===== src/rtl/mips_pkg.sv =====
// Shared definitions for the multi-cycle MIPS control path: ULA operation
// codes, instruction field values and the control FSM state encoding.
package mips_pkg;

  localparam logic [3:0] ULA_AND = 4'd0;
  localparam logic [3:0] ULA_OR  = 4'd1;
  localparam logic [3:0] ULA_ADD = 4'd2;
  localparam logic [3:0] ULA_SUB = 4'd6;
  localparam logic [3:0] ULA_SLT = 4'd7;
  localparam logic [3:0] ULA_NOR = 4'd12;

  localparam logic [5:0] OP_RTYPE = 6'h00;
  localparam logic [5:0] OP_J     = 6'h02;
  localparam logic [5:0] OP_BEQ   = 6'h04;
  localparam logic [5:0] OP_BNE   = 6'h05;
  localparam logic [5:0] OP_ADDI  = 6'h08;
  localparam logic [5:0] OP_SLTI  = 6'h0A;
  localparam logic [5:0] OP_ANDI  = 6'h0C;
  localparam logic [5:0] OP_ORI   = 6'h0D;
  localparam logic [5:0] OP_LW    = 6'h23;
  localparam logic [5:0] OP_SW    = 6'h2B;

  localparam logic [5:0] FN_ADD = 6'h20;
  localparam logic [5:0] FN_SUB = 6'h22;
  localparam logic [5:0] FN_AND = 6'h24;
  localparam logic [5:0] FN_OR  = 6'h25;
  localparam logic [5:0] FN_NOR = 6'h27;
  localparam logic [5:0] FN_SLT = 6'h2A;

  typedef enum logic [3:0] {
    S_IDLE   = 4'd0,
    S_FETCH  = 4'd1,
    S_DECODE = 4'd2,
    S_MEMADR = 4'd3,
    S_MEMRD  = 4'd4,
    S_MEMWB  = 4'd5,
    S_MEMWR  = 4'd6,
    S_EXEC   = 4'd7,
    S_ALUWB  = 4'd8,
    S_BRANCH = 4'd9,
    S_JUMP   = 4'd10,
    S_IEXEC  = 4'd11,
    S_IWB    = 4'd12
  } state_t;

  // What the ULA is being used for in the current state.
  typedef enum logic [2:0] {
    ULA_CLS_NONE   = 3'd0,
    ULA_CLS_ADD    = 3'd1,
    ULA_CLS_SUB    = 3'd2,
    ULA_CLS_DECODE = 3'd3,
    ULA_CLS_RTYPE  = 3'd4,
    ULA_CLS_ITYPE  = 3'd5
  } ula_cls_t;

endpackage


===== src/rtl/ula_decoder.sv =====
// Maps the current ULA usage class plus opcode/funct to the 4-bit ULA code,
// and flags unsupported instructions while decoding.
module ula_decoder
  import mips_pkg::*;
(
  input  ula_cls_t    cls,
  input  logic [5:0]  opcode,
  input  logic [5:0]  funct,
  output logic [3:0]  ula_control,
  output logic        illegal
);

  always_comb begin
    ula_control = ULA_AND;
    illegal     = 1'b0;
    case (cls)
      ULA_CLS_ADD: ula_control = ULA_ADD;
      ULA_CLS_SUB: ula_control = ULA_SUB;
      ULA_CLS_DECODE: begin
        ula_control = ULA_ADD;
        case (opcode)
          OP_RTYPE: illegal = !(funct inside {FN_ADD, FN_SUB, FN_AND, FN_OR, FN_NOR, FN_SLT});
          OP_LW, OP_SW, OP_BEQ, OP_BNE, OP_J,
          OP_ADDI, OP_ANDI, OP_ORI, OP_SLTI: illegal = 1'b0;
          default: illegal = 1'b1;
        endcase
      end
      ULA_CLS_RTYPE: begin
        case (funct)
          FN_ADD:  ula_control = ULA_ADD;
          FN_SUB:  ula_control = ULA_SUB;
          FN_AND:  ula_control = ULA_AND;
          FN_OR:   ula_control = ULA_OR;
          FN_NOR:  ula_control = ULA_NOR;
          FN_SLT:  ula_control = ULA_SLT;
          default: ula_control = ULA_AND;
        endcase
      end
      ULA_CLS_ITYPE: begin
        case (opcode)
          OP_ANDI: ula_control = ULA_AND;
          OP_ORI:  ula_control = ULA_OR;
          OP_SLTI: ula_control = ULA_SLT;
          default: ula_control = ULA_ADD;
        endcase
      end
      default: ula_control = ULA_AND;
    endcase
  end

endmodule


===== src/rtl/controle_multiciclo.sv =====
// Multi-cycle MIPS main control FSM: sequences fetch/decode/execute/memory/
// writeback and decodes state into datapath selects and write enables.
module controle_multiciclo
  import mips_pkg::*;
#(
  parameter bit MEM_WAIT = 1'b1
) (
  input  logic       clock,
  input  logic       reset,
  input  logic [5:0] opcode,
  input  logic [5:0] funct,
  input  logic       zero,
  input  logic       mem_ready,
  output logic       PCWrite,
  output logic       pc_en,
  output logic       IorD,
  output logic       MemRead,
  output logic       MemWrite,
  output logic       IRWrite,
  output logic       RegDst,
  output logic       MemtoReg,
  output logic       RegWrite,
  output logic       ULASrcA,
  output logic [1:0] ULASrcB,
  output logic       ext_zero,
  output logic [1:0] PCSource,
  output logic [3:0] ULAcontrol,
  output logic       illegal_op
);

  state_t   state_q, state_d;
  logic     bne_q, bne_d;
  ula_cls_t cls;
  logic     illegal;
  logic     mem_rdy;
  logic     branch_take;

  assign mem_rdy = MEM_WAIT ? mem_ready : 1'b1;

  always_ff @(posedge clock or posedge reset) begin
    if (reset) begin
      state_q <= S_IDLE;
      bne_q   <= 1'b0;
    end else begin
      state_q <= state_d;
      bne_q   <= bne_d;
    end
  end

  // Kept apart from the main decode so the illegal flag does not loop back.
  always_comb begin
    cls = ULA_CLS_NONE;
    case (state_q)
      S_FETCH, S_MEMADR: cls = ULA_CLS_ADD;
      S_DECODE:          cls = ULA_CLS_DECODE;
      S_EXEC:            cls = ULA_CLS_RTYPE;
      S_BRANCH:          cls = ULA_CLS_SUB;
      S_IEXEC:           cls = ULA_CLS_ITYPE;
      default:           cls = ULA_CLS_NONE;
    endcase
  end

  ula_decoder u_ula_decoder (
    .cls         (cls),
    .opcode      (opcode),
    .funct       (funct),
    .ula_control (ULAcontrol),
    .illegal     (illegal)
  );

  always_comb begin
    state_d     = state_q;
    bne_d       = bne_q;
    PCWrite     = 1'b0;
    IorD        = 1'b0;
    MemRead     = 1'b0;
    MemWrite    = 1'b0;
    IRWrite     = 1'b0;
    RegDst      = 1'b0;
    MemtoReg    = 1'b0;
    RegWrite    = 1'b0;
    ULASrcA     = 1'b0;
    ULASrcB     = 2'b00;
    ext_zero    = 1'b0;
    PCSource    = 2'b00;
    illegal_op  = 1'b0;
    branch_take = 1'b0;
    case (state_q)
      S_IDLE: state_d = S_FETCH;
      S_FETCH: begin
        MemRead = 1'b1;
        ULASrcB = 2'b01;
        IRWrite = mem_rdy;
        PCWrite = mem_rdy;
        if (mem_rdy) state_d = S_DECODE;
      end
      S_DECODE: begin
        ULASrcB = 2'b11;
        // Branch flavour is captured here; opcode is not trusted in BRANCH.
        bne_d   = (opcode == OP_BNE);
        if (illegal) begin
          illegal_op = 1'b1;
          state_d    = S_FETCH;
        end else begin
          case (opcode)
            OP_RTYPE:                          state_d = S_EXEC;
            OP_LW, OP_SW:                      state_d = S_MEMADR;
            OP_BEQ, OP_BNE:                    state_d = S_BRANCH;
            OP_J:                              state_d = S_JUMP;
            OP_ADDI, OP_ANDI, OP_ORI, OP_SLTI: state_d = S_IEXEC;
            default:                           state_d = S_FETCH;
          endcase
        end
      end
      S_MEMADR: begin
        ULASrcA = 1'b1;
        ULASrcB = 2'b10;
        state_d = (opcode == OP_LW) ? S_MEMRD : S_MEMWR;
      end
      S_MEMRD: begin
        MemRead = 1'b1;
        IorD    = 1'b1;
        if (mem_rdy) state_d = S_MEMWB;
      end
      S_MEMWB: begin
        MemtoReg = 1'b1;
        RegWrite = 1'b1;
        state_d  = S_FETCH;
      end
      S_MEMWR: begin
        MemWrite = 1'b1;
        IorD     = 1'b1;
        if (mem_rdy) state_d = S_FETCH;
      end
      S_EXEC: begin
        ULASrcA = 1'b1;
        state_d = S_ALUWB;
      end
      S_ALUWB: begin
        RegDst   = 1'b1;
        RegWrite = 1'b1;
        state_d  = S_FETCH;
      end
      S_BRANCH: begin
        ULASrcA     = 1'b1;
        PCSource    = 2'b01;
        branch_take = bne_q ? ~zero : zero;
        state_d     = S_FETCH;
      end
      S_JUMP: begin
        PCWrite  = 1'b1;
        PCSource = 2'b10;
        state_d  = S_FETCH;
      end
      S_IEXEC: begin
        ULASrcA  = 1'b1;
        ULASrcB  = 2'b10;
        ext_zero = (opcode == OP_ANDI) || (opcode == OP_ORI);
        state_d  = S_IWB;
      end
      S_IWB: begin
        RegWrite = 1'b1;
        state_d  = S_FETCH;
      end
      default: state_d = S_FETCH;
    endcase
    pc_en = PCWrite | branch_take;
  end

endmodule


===== config.mk =====
export PLATFORM = asap7
export DESIGN_NAME = controle_multiciclo
export DESIGN_NICKNAME = d
export VERILOG_FILES = /design/src/rtl/mips_pkg.sv /design/src/rtl/ula_decoder.sv /design/src/rtl/controle_multiciclo.sv
export SDC_FILE = /design/constraint.sdc
export NUM_CORES = 1
export LEC_CHECK = 0
export BUFFER_PORTS_ARGS = -buffer_cell BUFx2_ASAP7_75t_R
export CELL_PAD_IN_SITES_DETAIL_PLACEMENT = 0
export CELL_PAD_IN_SITES_GLOBAL_PLACEMENT = 1
export CORE_MARGIN = 2.5
export CORE_UTILIZATION = 25
export CORNER = BC
export DETAILED_ROUTE_END_ITERATION = 10
export GPL_TIMING_DRIVEN = 0
export PLACE_DENSITY = 0.57
export SLEW_MARGIN = 5
export SYNTH_ARGS = -nofsm -noshare
export SYNTH_HDL_FRONTEND = slang
export SYNTH_SLANG_ARGS = --single-unit

===== constraint.sdc =====
# times in ps, capacitances in fF
create_clock -name clock -period 230 [get_ports clock]
set_clock_uncertainty 15 [all_clocks]
set_input_delay 34.5 -clock clock [delete_from_list [all_inputs] [get_ports clock]]
set_output_delay 34.5 -clock clock [all_outputs]
set_load 2 [all_outputs]

==> results of run 1 <==
-- cells by family (layout without fill, tap and decap cells) --
kind of cell,Yosys count,count (layout),share of synthesized area
and+or+nand+nor,61,61,0.461
AOI/OAI and AO/OA,27,27,0.240
buffers and inverters,26,72,0.118
DFF,5,5,0.152
xor gates and xnor gates,2,2,0.0257
other,1,5,0.00351
-- how the worst min path moves through the flow --
stage / start / to / cells past startpoint / slack [ps]
floorplan: reset / bne_q / 1 / 17
global placement: reset / state_q[2] / 2 / 29
detailed placement: reset / state_q[2] / 2 / 29
CTS: reset / state_q[1] / 3 / 8
global route: reset / state_q[1] / 3 / 8
finish: reset / state_q[1] / 3 / 9
-- placed cells by master, fill, tap and decap left out, types with 2 or more instances in the layout --
cell / Yosys / layout
AND2x2: 12 / 9
OR2x2: 2 / 2
TIEHIx1: 1 / 5
OR3x1: 5 / 5
AND3x1: 19 / 17
NOR2x1: 6 / 4
BUFx3: 2 / 12
NOR2x2: 0 / 2
AND3x4: 0 / 2
OA21x2: 9 / 9
OA211x2: 2 / 2
NAND3x1: 2 / 2
AO21x1: 9 / 9
NAND2x1: 3 / 3
AND4x1: 5 / 5
AND2x4: 0 / 3
DFFASRHQNx1: 5 / 5
INVx2: 0 / 3
BUFx2: 5 / 35
BUFx6f: 1 / 5
OR5x1: 3 / 3
INVx1: 18 / 15
-- sequential cells by signal (all words and copies together), names as in the netlist --
name / count
bne_q: 1
state_q: 4
-- per-stage QoR --
| stage | total power [mW] | instance area [um2] | util | setup WS (ps) | hold WS (ps) |
|---|---|---|---|---|---|
| 5_1_grt | 0.572 | 18.9 | 0.398 | -6.70 | 8.32 |
| 4_1_cts | 0.519 | 18.2 | 0.385 | -4.96 | 8.45 |
| 3_5_place_dp | 0.416 | 16.4 | 0.347 | -0.452 | 28.8 |
| 2_1_floorplan | 0.325 | 12.6 | - | 25.5 | 17.3 |
| 3_3_place_gp | 0.416 | 16.4 | 0.347 | -0.173 | 28.6 |
| 6_report | 0.551 | 18.9 | 0.398 | -1.89 | 8.55 |
-- final cells by class --
cell class | count | area share
inverters | 18 | 0.0440
clock buffers | 4 | 0.0155
plain buffers | 8 | 0.0464
tie cells | 5 | 0.0116
repair buffers | 42 | 0.188
flip-flops and latches | 5 | 0.100
well taps | 50 | 0.0773
multi-input cells | 90 | 0.517
-- critical path, delay by kind of cell, from the launching register on --
kind,cells,cell delay (ps)
compound gates,1,17
buf+inv,2,32
flops,1,50
simple gates,3,56
-- timing repair --
| item | 4_1_cts | 5_1_grt |
|---|---|---|
| pin swaps | 6 | 7 |
| hold buffers | 1 | 0 |
| setup buffers | 7 | 2 |
| resized for setup | 17 | 10 |
| endpoints found under the setup margin | 7 | 5 |
| hold endpoints to repair | 5 | 0 |
-- routing by layer --
layer	up-vias	wire, um	part of all wire
M6	0	0	0
M2	703	156	0.38
M5	0	28	0.069
M3	53	188	0.46
M4	18	35	0.086
M1	524	-	-
M7	-	0	0
-- power groups by stage --
stage               registers, mW  logic, mW  clock network [mW]
floorplan                  0.0585      0.267                   0
global placement           0.0612      0.354                   0
detailed placement         0.0615      0.355                   0
CTS                        0.0595      0.423              0.0365
global route               0.0589      0.476              0.0377
finish                     0.0583      0.457              0.0360
==> out/metrics.csv, run 1 <==
stage;metric;value;unit
clock_network;htree_levels;1;
worst_hold_path;holdCritPathClass;in2async;
power_and_ir_drop;clkPwrFrac;0.065;
critical_path;path_max_fanout;7;
critical_path;cp-startpoint;state_q[0];
critical_path;worstPathCellList;INVx2 > AND3x1 > AND3x1 > OA21x2 > OR3x1 > BUFx3;
logic_synthesis;synth_top_area_cell;DFFASRHQNx1;
floorplan;die_area;145;um2
cells_and_area;final_cells;222;
global_routing;grtUsagem3;0.0655;
cells_and_area;antennaDiodeCount;0;
logic_synthesis;syn_inst;122;
cells_and_area;n_fill_cell;290;
cells_and_area;area_delta_synth_final;51.3;%
clock_network;clk_pin_slew;9;ps
floorplan;die_w;12.1;um
sta;rsz0062_at_grt;true;
sta;slew_viol_final;0;
clock_network;numClockSinks;5;
routing;firstDrtPassIters;2;
placement;gp_congestion;0.491;
placement;placed_cells;208;
sta;setup_viol;1;
logic_synthesis;yosys_most_used_dff;DFFASRHQNx1;
floorplan;die_h;12.1;um
placement;port_buffers;32;
sta;fmax;4.31;GHz
sta;tns;-1.89;ps
cells_and_area;final_nets;189;
routing;drc;0;
power_and_ir_drop;power.switching;0.229;mW
sta;fin_crit_sh;1.01;
global_routing;grt.overflow.total;0;
placement;dp_hpwl;337;um
critical_path;slowest_delay;50;ps
cells_and_area;drive_gt1_frac;0.535;
logic_synthesis;synth_area;12.5;um2
floorplan;rows;25;
critical_path;arrival;182;ps
critical_path;cp.required;181;ps
global_routing;grt_pass1_wl;630;um
clock_network;clk_latency;26;ps
logic_synthesis;synthTopCellsByCount;19 x AND3x1, 18 x INVx1, 12 x AND2x2;
logic_synthesis;ys_seq_area_frac;0.152;
logic_synthesis;synth_top_area_frac;0.152;
critical_path;reg2reg_to;state_q[1];
cells_and_area;register_area;1.90;um2
cells_and_area;multi_input_area;9.75;um2
floorplan;start_util;0.263;
critical_path;cp-endpoint;ULAcontrol[2];
routing;drt_iter0_markers;17;
routing;vias;1298;
global_routing;grt_pass1_vias;1248;
global_routing;grt_max_degree;11;
power_and_ir_drop;power.internal;0.322;mW
power_and_ir_drop;combinationalPowerShare;0.829;
logic_synthesis;synthDistinctLibCells;30;
routing;ant_nets;0;
global_routing;grt_use_m2;0.0603;
power_and_ir_drop;seqPwrFrac;0.106;
sta;setup_ws;-1.89;ps
clock_network;ctsRootBufferMaster;BUFx2;
outcome;status;finished with violations;
critical_path;critPathCaptureType;output port;
clock_network;cts_buffers;3;
power_and_ir_drop;swShare;0.416;
clock_network;clockBufferDepth;2;
critical_path;crit_slowest_cell;DFFASRHQNx1;
job;maxCapViolations;0;
logic_synthesis;synthTopCellsByArea;DFFASRHQNx1 15%, AND3x1 13%, AND2x2 8.4%;
critical_path;r2r-start;state_q[0];
sta;max_slew_margin;0.897;
sta;min_period;232;ps
floorplan;io_pins;36;
global_routing;grt_busiest_layer;M3;
floorplan;design.core.area;47.4;um2
outcome;violations;negative setup slack;
logic_synthesis;synth_most_common_cell;AND3x1;
sta;worstMarginPinSlew;32.9;ps
critical_path;critPathMostFrequentCell;AND3x1;
routing;totalWireLength;408;um
power_and_ir_drop;p_leak;12.2;nW
critical_path;path_class;reg2out;
routing;viasPerCell;5.85;
critical_path;r2r_slack;41;ps
power_and_ir_drop;ir_worst_vdd;3250;uV
logic_synthesis;avgSynthCellArea;0.102;um2
critical_path;reg2reg_depth;7;
power_and_ir_drop;cellPowerDensity;29200;nW/um2
logic_synthesis;async_flop_share;1.00;
global_routing;grt_usage;0.0328;
critical_path;cp-start-kind;flop;
logic_synthesis;yosys_warnings;1;
routing;wl_per_cell;1.84;um
sta;hold_violations;0;
clock_network;cts_tree;done;
global_routing;m4_usage;0.0165;
logic_synthesis;ys_seq_elements;5;
Power figures use the tool's default switching activity.
==> run 2: changes to the inputs <==
==> constraint.sdc (replaced) <==
# times in ps, capacitances in fF
create_clock -name clock -period 230 [get_ports clock]
set_clock_uncertainty 15 [all_clocks]
set_input_delay 23 -clock clock [delete_from_list [all_inputs] [get_ports clock]]
set_output_delay 23 -clock clock [all_outputs]
set_load 2 [all_outputs]
==> run 2 against run 1 <==
  * The run now ends clean
  * Wire length decreased by 1.2%
  * Setup slack gained 5.5 ps
  * First-iteration DRC count grew 140%
  * Critical path depth rose by 1
  * Final area shrank 4.8%
  * Cell count fell by 0.45%
  * Global-route usage barely moved
  * Largest cell class unchanged
==> out/metrics.csv, run 2 (synthesized netlist as in run 1, its figures left out) <==
stage;metric;value;unit;change
critical_path;arrival;188;ps;+6 ps
sta;worstMarginPinSlew;32.8;ps;-0.0695 ps
sta;fmax;4.42;GHz;+2.4%
power_and_ir_drop;power.switching;0.217;mW;-5.7%
sta;setup_ws;3.63;ps;+5.52 ps
placement;dp_hpwl;337;um;unchanged
job;maxCapViolations;0;;unchanged
clock_network;clockBufferDepth;2;;unchanged
routing;wl_m3;185;um;-1.6%
outcome;status;complete, no violations;;
sta;max_slew_margin;0.897;;about the same
floorplan;rows;25;;unchanged
global_routing;grt.overflow.total;0;;unchanged
floorplan;die_h;12.1;um;unchanged
cells_and_area;layout_commonest_cell;BUFx2;;
power_and_ir_drop;ir_worst_vdd;3180;uV;-2.2%
sta;tns;0;ps;+1.89 ps
global_routing;grt_pass1_wl;627;um;-0.48%
routing;drc;0;;unchanged
routing;totalWireLength;403;um;-1.2%
placement;port_buffers;32;;unchanged
critical_path;path_max_fanout;2;;-5
floorplan;start_util;0.263;;unchanged
sta;hold_violations;0;;unchanged
placement;gp_congestion;0.491;;unchanged
cells_and_area;drive_gt1_frac;0.515;;-0.0203
cells_and_area;final_cells;221;;-0.45%
cells_and_area;final_nets;188;;-0.53%
cells_and_area;final_util;0.379;;-0.0191
routing;wl_m4;35;um;unchanged
critical_path;cp.required;192;ps;+12 ps
cells_and_area;n_fill_cell;280;;-3.4%
routing;vias;1292;;-0.46%
clock_network;htree_levels;1;;unchanged
placement;placed_cells;208;;unchanged
cells_and_area;final_cell_mix;41 x BUFx2, 18 x AND3x1, 15 x INVx1;;
floorplan;die_area;145;um2;unchanged
routing;firstDrtPassIters;4;;+2
placement;placed_area;16.4;um2;unchanged
clock_network;clk_latency;26;ps;about the same
cells_and_area;top_regs;state_q: 4 flops, bne_q: 1 flops;;
power_and_ir_drop;cellPowerDensity;28000;nW/um2;-4.3%
routing;wl_per_cell;1.82;um;-0.78%
critical_path;r2r-start;state_q[0];;
cells_and_area;antennaDiodeCount;0;;unchanged
critical_path;critPathCaptureType;output port;;
power_and_ir_drop;seqPwrFrac;0.118;;+0.012
routing;viasPerCell;5.85;;about the same
global_routing;grt_max_degree;11;;unchanged
floorplan;io_pins;36;;unchanged
placement;post-place-ws;11.0;ps;+11.5 ps
clock_network;ctsRootBufferMaster;BUFx2;;
global_routing;grt_usage;0.0326;;-0.000187
floorplan;design.core.area;47.4;um2;unchanged
power_and_ir_drop;p_leak;11.2;nW;-8.1%
cells_and_area;area_delta_synth_final;44.1;%;
cells_and_area;fin_area;18.0;um2;-4.8%
routing;drt-m2-wl;150;um;-3.8%
critical_path;cp-startpoint;state_q[1];;
power_and_ir_drop;combinationalPowerShare;0.810;;-0.019
routing;drt_iter0_markers;41;;+24
sta;min_period;226;ps;-5.52 ps
clock_network;clk_pin_slew;9;ps;about the same
cells_and_area;largest_reg_flops;4;;unchanged
worst_hold_path;hp-start;mem_ready;;
sta;fin_crit_sh;0.984;;-0.0240
global_routing;grt_pass1_vias;1231;;-1.4%
clock_network;numClockSinks;5;;unchanged
clock_network;cts_tree;done;;
clock_network;cts_buffers;3;;unchanged
routing;ant_nets;0;;unchanged
power_and_ir_drop;swShare;0.431;;+0.0147
critical_path;path_class;reg2out;;
floorplan;die_w;12.1;um;unchanged
worst_hold_path;holdCritPathClass;in2reg;;
critical_path;cp-start-kind;flop;;
sta;setup_viol;0;;-1
cells_and_area;top_register;state_q;;
power_and_ir_drop;power.internal;0.286;mW;-11%
power_and_ir_drop;clkPwrFrac;0.072;;+0.007
sta;slew_viol_final;0;;unchanged
sta;rsz0062_at_grt;true;;
[run 2: cell types whose count changed in the layout (fill, tap and decap cells not counted), moves of 2 or more]
cell	change
AND2x2	+2
AND2x4	-2
BUFx3	-4
BUFx2	+6
[run 2: power by group through the flow]
stage / logic [mW] / clock network (mW) / registers, mW
6_report: 0.407 / 0.0361 / 0.0593
3_3_place_gp: 0.354 / 0 / 0.0612
4_1_cts: 0.400 / 0.0365 / 0.0614
3_5_place_dp: 0.355 / 0 / 0.0615
2_1_floorplan: 0.267 / 0 / 0.0585
5_1_grt: 0.427 / 0.0377 / 0.0599
[run 2: area by class of cell]
class / instances / area [um2] / area share
flip-flops and latches: 5 / 1.90 / 0.106
plain buffers: 8 / 0.831 / 0.0463
tie cells: 5 / 0.219 / 0.0122
inverters: 18 / 0.831 / 0.0463
repair buffers: 41 / 3.15 / 0.175
clock buffers: 4 / 0.292 / 0.0162
multi-input cells: 90 / 9.29 / 0.517
well taps: 50 / 1.46 / 0.0812
[run 2: worst max-delay path, cell delays in order, from the launching register on]
cell and delay (ps):
DFFASRHQNx1 47, BUFx3 19, NOR2x1 10, AND3x1 21
AND3x1 21, OA21x2 17, OR3x1 11, BUFx2 15
[run 2: final timing paths]
path | slack, ps | endpoint | cells past startpoint
max | 4 | ULAcontrol[2] | 7
min | 5 | state_q[0] | 3
min in group asynchronous | 9 | state_q[1] | 4
max in group asynchronous | 180 | state_q[3] | 4
min reg2reg | 38 | bne_q | 2
max reg2reg | 36 | state_q[1] | 7
[run 2: metal layers]
metal	up-vias	part of all wire	GRT usage
M2	689	0.37	0.0610
M1	522	-	-
M3	61	0.46	0.0641
M6	0	0	0
M5	0	0.077	0.0182
M4	20	0.087	0.0157
M7	-	0	0
[run 2: per-stage QoR]
stage                     hold WS (ps)  power [mW]
after floorplan                   5.79       0.325
after CTS                         4.92       0.498
after global routing              5.33       0.525
final                             5.28       0.502
after detailed placement          17.3       0.416
after global placement            17.1       0.416
[run 2: timing repair]
item                       in CTS  in global routing
hold buffers                    2                  0
setup buffers                   6                  1
pin swaps                       1                  1
gates resized for setup         6                  4
hold endpoints to repair        5                  0
setup endpoints to repair       4                  3
==> run 3: changes to the inputs <==
--- a/config.mk
+++ b/config.mk
@@ -13,7 +13,7 @@
 export CORNER = BC
 export DETAILED_ROUTE_END_ITERATION = 10
 export GPL_TIMING_DRIVEN = 0
-export PLACE_DENSITY = 0.57
+export PLACE_DENSITY = 0.64
 export SLEW_MARGIN = 5
 export SYNTH_ARGS = -nofsm -noshare
 export SYNTH_HDL_FRONTEND = slang
==> run 3 against run 2 <==
  * Register-to-register slack hardly changed
  * Global-route usage down 0.20 points
  * Final area decreased by 1.1%
  * Wire length shrank 5.2%
  * Utilization down 0.43 points
  * Die area did not move
  * Sequential cell count unchanged
  * Clock power fell by 2%
  * Power down 1.6%
  * Setup slack better by 1.5 ps
  * Critical endpoint unchanged
  * Highest routed layer unchanged
==> out/metrics.csv, run 3 (synthesized netlist as in run 1, its figures left out) <==
stage;metric;value;unit;change
cells_and_area;area_delta_synth_final;42.5;%;
cells_and_area;final_util;0.375;;-0.00431
floorplan;die_h;12.1;um;unchanged
global_routing;grt.overflow.total;0;;unchanged
cells_and_area;final_cell_mix;40 x BUFx2, 19 x AND3x1, 16 x INVx1;;
sta;setup_viol;0;;unchanged
global_routing;grt_usage;0.0306;;-0.00196
worst_hold_path;holdCritPathClass;in2reg;;
power_and_ir_drop;power.internal;0.283;mW;-1.0%
cells_and_area;top_register;state_q;;
sta;tns;0;ps;unchanged
global_routing;grt_max_degree;11;;unchanged
critical_path;slowest_delay;46;ps;about the same
clock_network;clk_pin_slew;9;ps;about the same
cells_and_area;final_cells;220;;-0.45%
sta;hold_violations;0;;unchanged
critical_path;crit_slowest_cell;DFFASRHQNx1;;
critical_path;path_max_fanout;2;;unchanged
clock_network;clk_latency;26;ps;about the same
routing;wl_m3;165;um;-11%
sta;fmax;4.45;GHz;+0.65%
routing;drt-m2-wl;145;um;-3.3%
power_and_ir_drop;power.switching;0.212;mW;-2.3%
routing;totalWireLength;382;um;-5.2%
floorplan;rows;25;;unchanged
critical_path;path_class;reg2out;;
sta;fin_crit_sh;0.978;;-0.00637
clock_network;ctsRootBufferMaster;BUFx2;;
power_and_ir_drop;swShare;0.428;;-0.00304
floorplan;start_util;0.263;;unchanged
routing;ant_nets;0;;unchanged
placement;placed_cells;208;;unchanged
cells_and_area;drive_gt1_frac;0.500;;-0.0146
critical_path;worstPathCellList;BUFx3 > NOR2x1 > AND3x1 > AND3x1 > OA21x2 > OR3x1 > BUFx2;;
routing;vias;1292;;unchanged
cells_and_area;largest_reg_flops;4;;unchanged
clock_network;numClockSinks;5;;unchanged
placement;gp_congestion;0.499;;+1.7%
clock_network;clockBufferDepth;2;;unchanged
critical_path;cp-start-kind;flop;;
clock_network;cts_buffers;3;;unchanged
cells_and_area;final_nets;187;;-0.53%
critical_path;crit_family;simple AND/OR/NAND/NOR gates;;
cells_and_area;top_regs;state_q: 4 flops, bne_q: 1 flops;;
power_and_ir_drop;seqPwrFrac;0.120;;+0.002
placement;port_buffers;32;;unchanged
power_and_ir_drop;combinationalPowerShare;0.808;;-0.002
floorplan;design.core.area;47.4;um2;unchanged
clock_network;htree_levels;1;;unchanged
power_and_ir_drop;ir_worst_vdd;3630;uV;+14%
routing;viasPerCell;5.87;;+0.45%
routing;drt_iter0_markers;46;;+12%
power_and_ir_drop;p_leak;11.0;nW;-1.9%
power_and_ir_drop;cellPowerDensity;27800;nW/um2;-0.44%
clock_network;cts_tree;done;;
critical_path;arrival;187;ps;about the same
cells_and_area;antennaDiodeCount;0;;unchanged
floorplan;die_w;12.1;um;unchanged
sta;worstMarginPinSlew;33.8;ps;+1.00 ps
cells_and_area;multi_input_area;9.17;um2;-1.3%
floorplan;io_pins;36;;unchanged
power_and_ir_drop;clkPwrFrac;0.072;;about the same
placement;dp_hpwl;325;um;-3.8%
outcome;status;complete, no violations;;
critical_path;cp.required;192;ps;about the same
critical_path;critPathMostFrequentCell;AND3x1;;
routing;firstDrtPassIters;2;;-2
floorplan;die_area;145;um2;unchanged
cells_and_area;n_fill_cell;298;;+6.4%
sta;rsz0062_at_grt;true;;
routing;wl_per_cell;1.74;um;-4.8%
sta;min_period;225;ps;-1.47 ps
cells_and_area;register_area;1.90;um2;unchanged
global_routing;grt_pass1_vias;1230;;-0.081%
job;maxCapViolations;0;;unchanged
routing;wl_m4;58;um;+66%
sta;slew_viol_final;0;;unchanged
critical_path;crit_buf_inv;2;;unchanged
routing;drc;0;;unchanged
sta;max_slew_margin;0.894;;-0.00313
cells_and_area;layout_commonest_cell;BUFx2;;
global_routing;grt_pass1_wl;589;um;-6.1%
critical_path;critPathCaptureType;output port;;
-- run 3: cell count changes in the layout (fill, tap and decap cells not counted) --
cell,previous run,this run
INVx2,3,2
INVx1,15,16
AND3x1,18,19
AND3x4,1,0
BUFx2,41,40
-- run 3: power by group through the flow --
| stage | logic [mW] | clock network, mW | registers (mW) |
|---|---|---|---|
| after floorplan | 0.267 | 0 | 0.0585 |
| after global placement | 0.352 | 0 | 0.0613 |
| after detailed placement | 0.352 | 0 | 0.0612 |
| after CTS | 0.391 | 0.0358 | 0.0620 |
| after global routing | 0.420 | 0.0372 | 0.0600 |
| final | 0.400 | 0.0355 | 0.0592 |
-- run 3: layout make-up --
class	instances	area share
Buffer	8	0.0468
Clock buffer	4	0.0164
Inverter	18	0.0460
Multi-Input combinational cell	90	0.516
Sequential cell	5	0.107
Tap cell	50	0.0821
Tie cell	5	0.0123
Timing Repair Buffer	40	0.173
-- run 3: worst reg2reg max path, stage by stage, from the launching register on --
cell and delay, ps:
DFFASRHQNx1 51, BUFx6f 20, BUFx3 18, AND2x2 17, OA211x2 21, BUFx2 15
NAND2x1 8, OA21x2 17
-- run 3: repair_timing --
item                                   CTS  global route
resized for setup                        6             3
pin swaps                                1             3
endpoints found under the hold margin    5             0
setup buffers                            5             1
hold buffers                             2             0
setup endpoints to repair                2             3
-- run 3: through the flow --
| stage | power (mW) | cell area (um2) | hold slack, ps | setup WS (ps) |
|---|---|---|---|---|
| 2_1_floorplan | 0.325 | 12.6 | 5.79 | 37.0 |
| 3_3_place_gp | 0.413 | 16.4 | 17.2 | 13.5 |
| 3_5_place_dp | 0.413 | 16.4 | 17.2 | 14.0 |
| 4_1_cts | 0.489 | 17.5 | 4.06 | -0.341 |
| 5_1_grt | 0.517 | 17.8 | 5.52 | -1.08 |
| 6_report | 0.494 | 17.8 | 4.62 | 5.09 |
-- run 3: worst paths after layout --
kind	startpoint	to	slack [ps]	cells after the start
min in group asynchronous	reset	state_q[2]	9	4
worst max-delay path	state_q[1]	ULAcontrol[2]	5	7
max in group asynchronous	reset	bne_q	180	4
worst min-delay path	mem_ready	state_q[0]	5	3
worst max register to register	state_q[0]	state_q[1]	34	7
worst min register to register	bne_q	bne_q	38	2
-- run 3: metal layers --
layer  up-vias  GRT usage  share of wire
M7           -          0              0
M6           0          0              0
M1         520          -              -
M2         678     0.0611           0.38
M4          13     0.0254           0.15
M5           0    0.00883          0.034
M3          81     0.0549           0.43
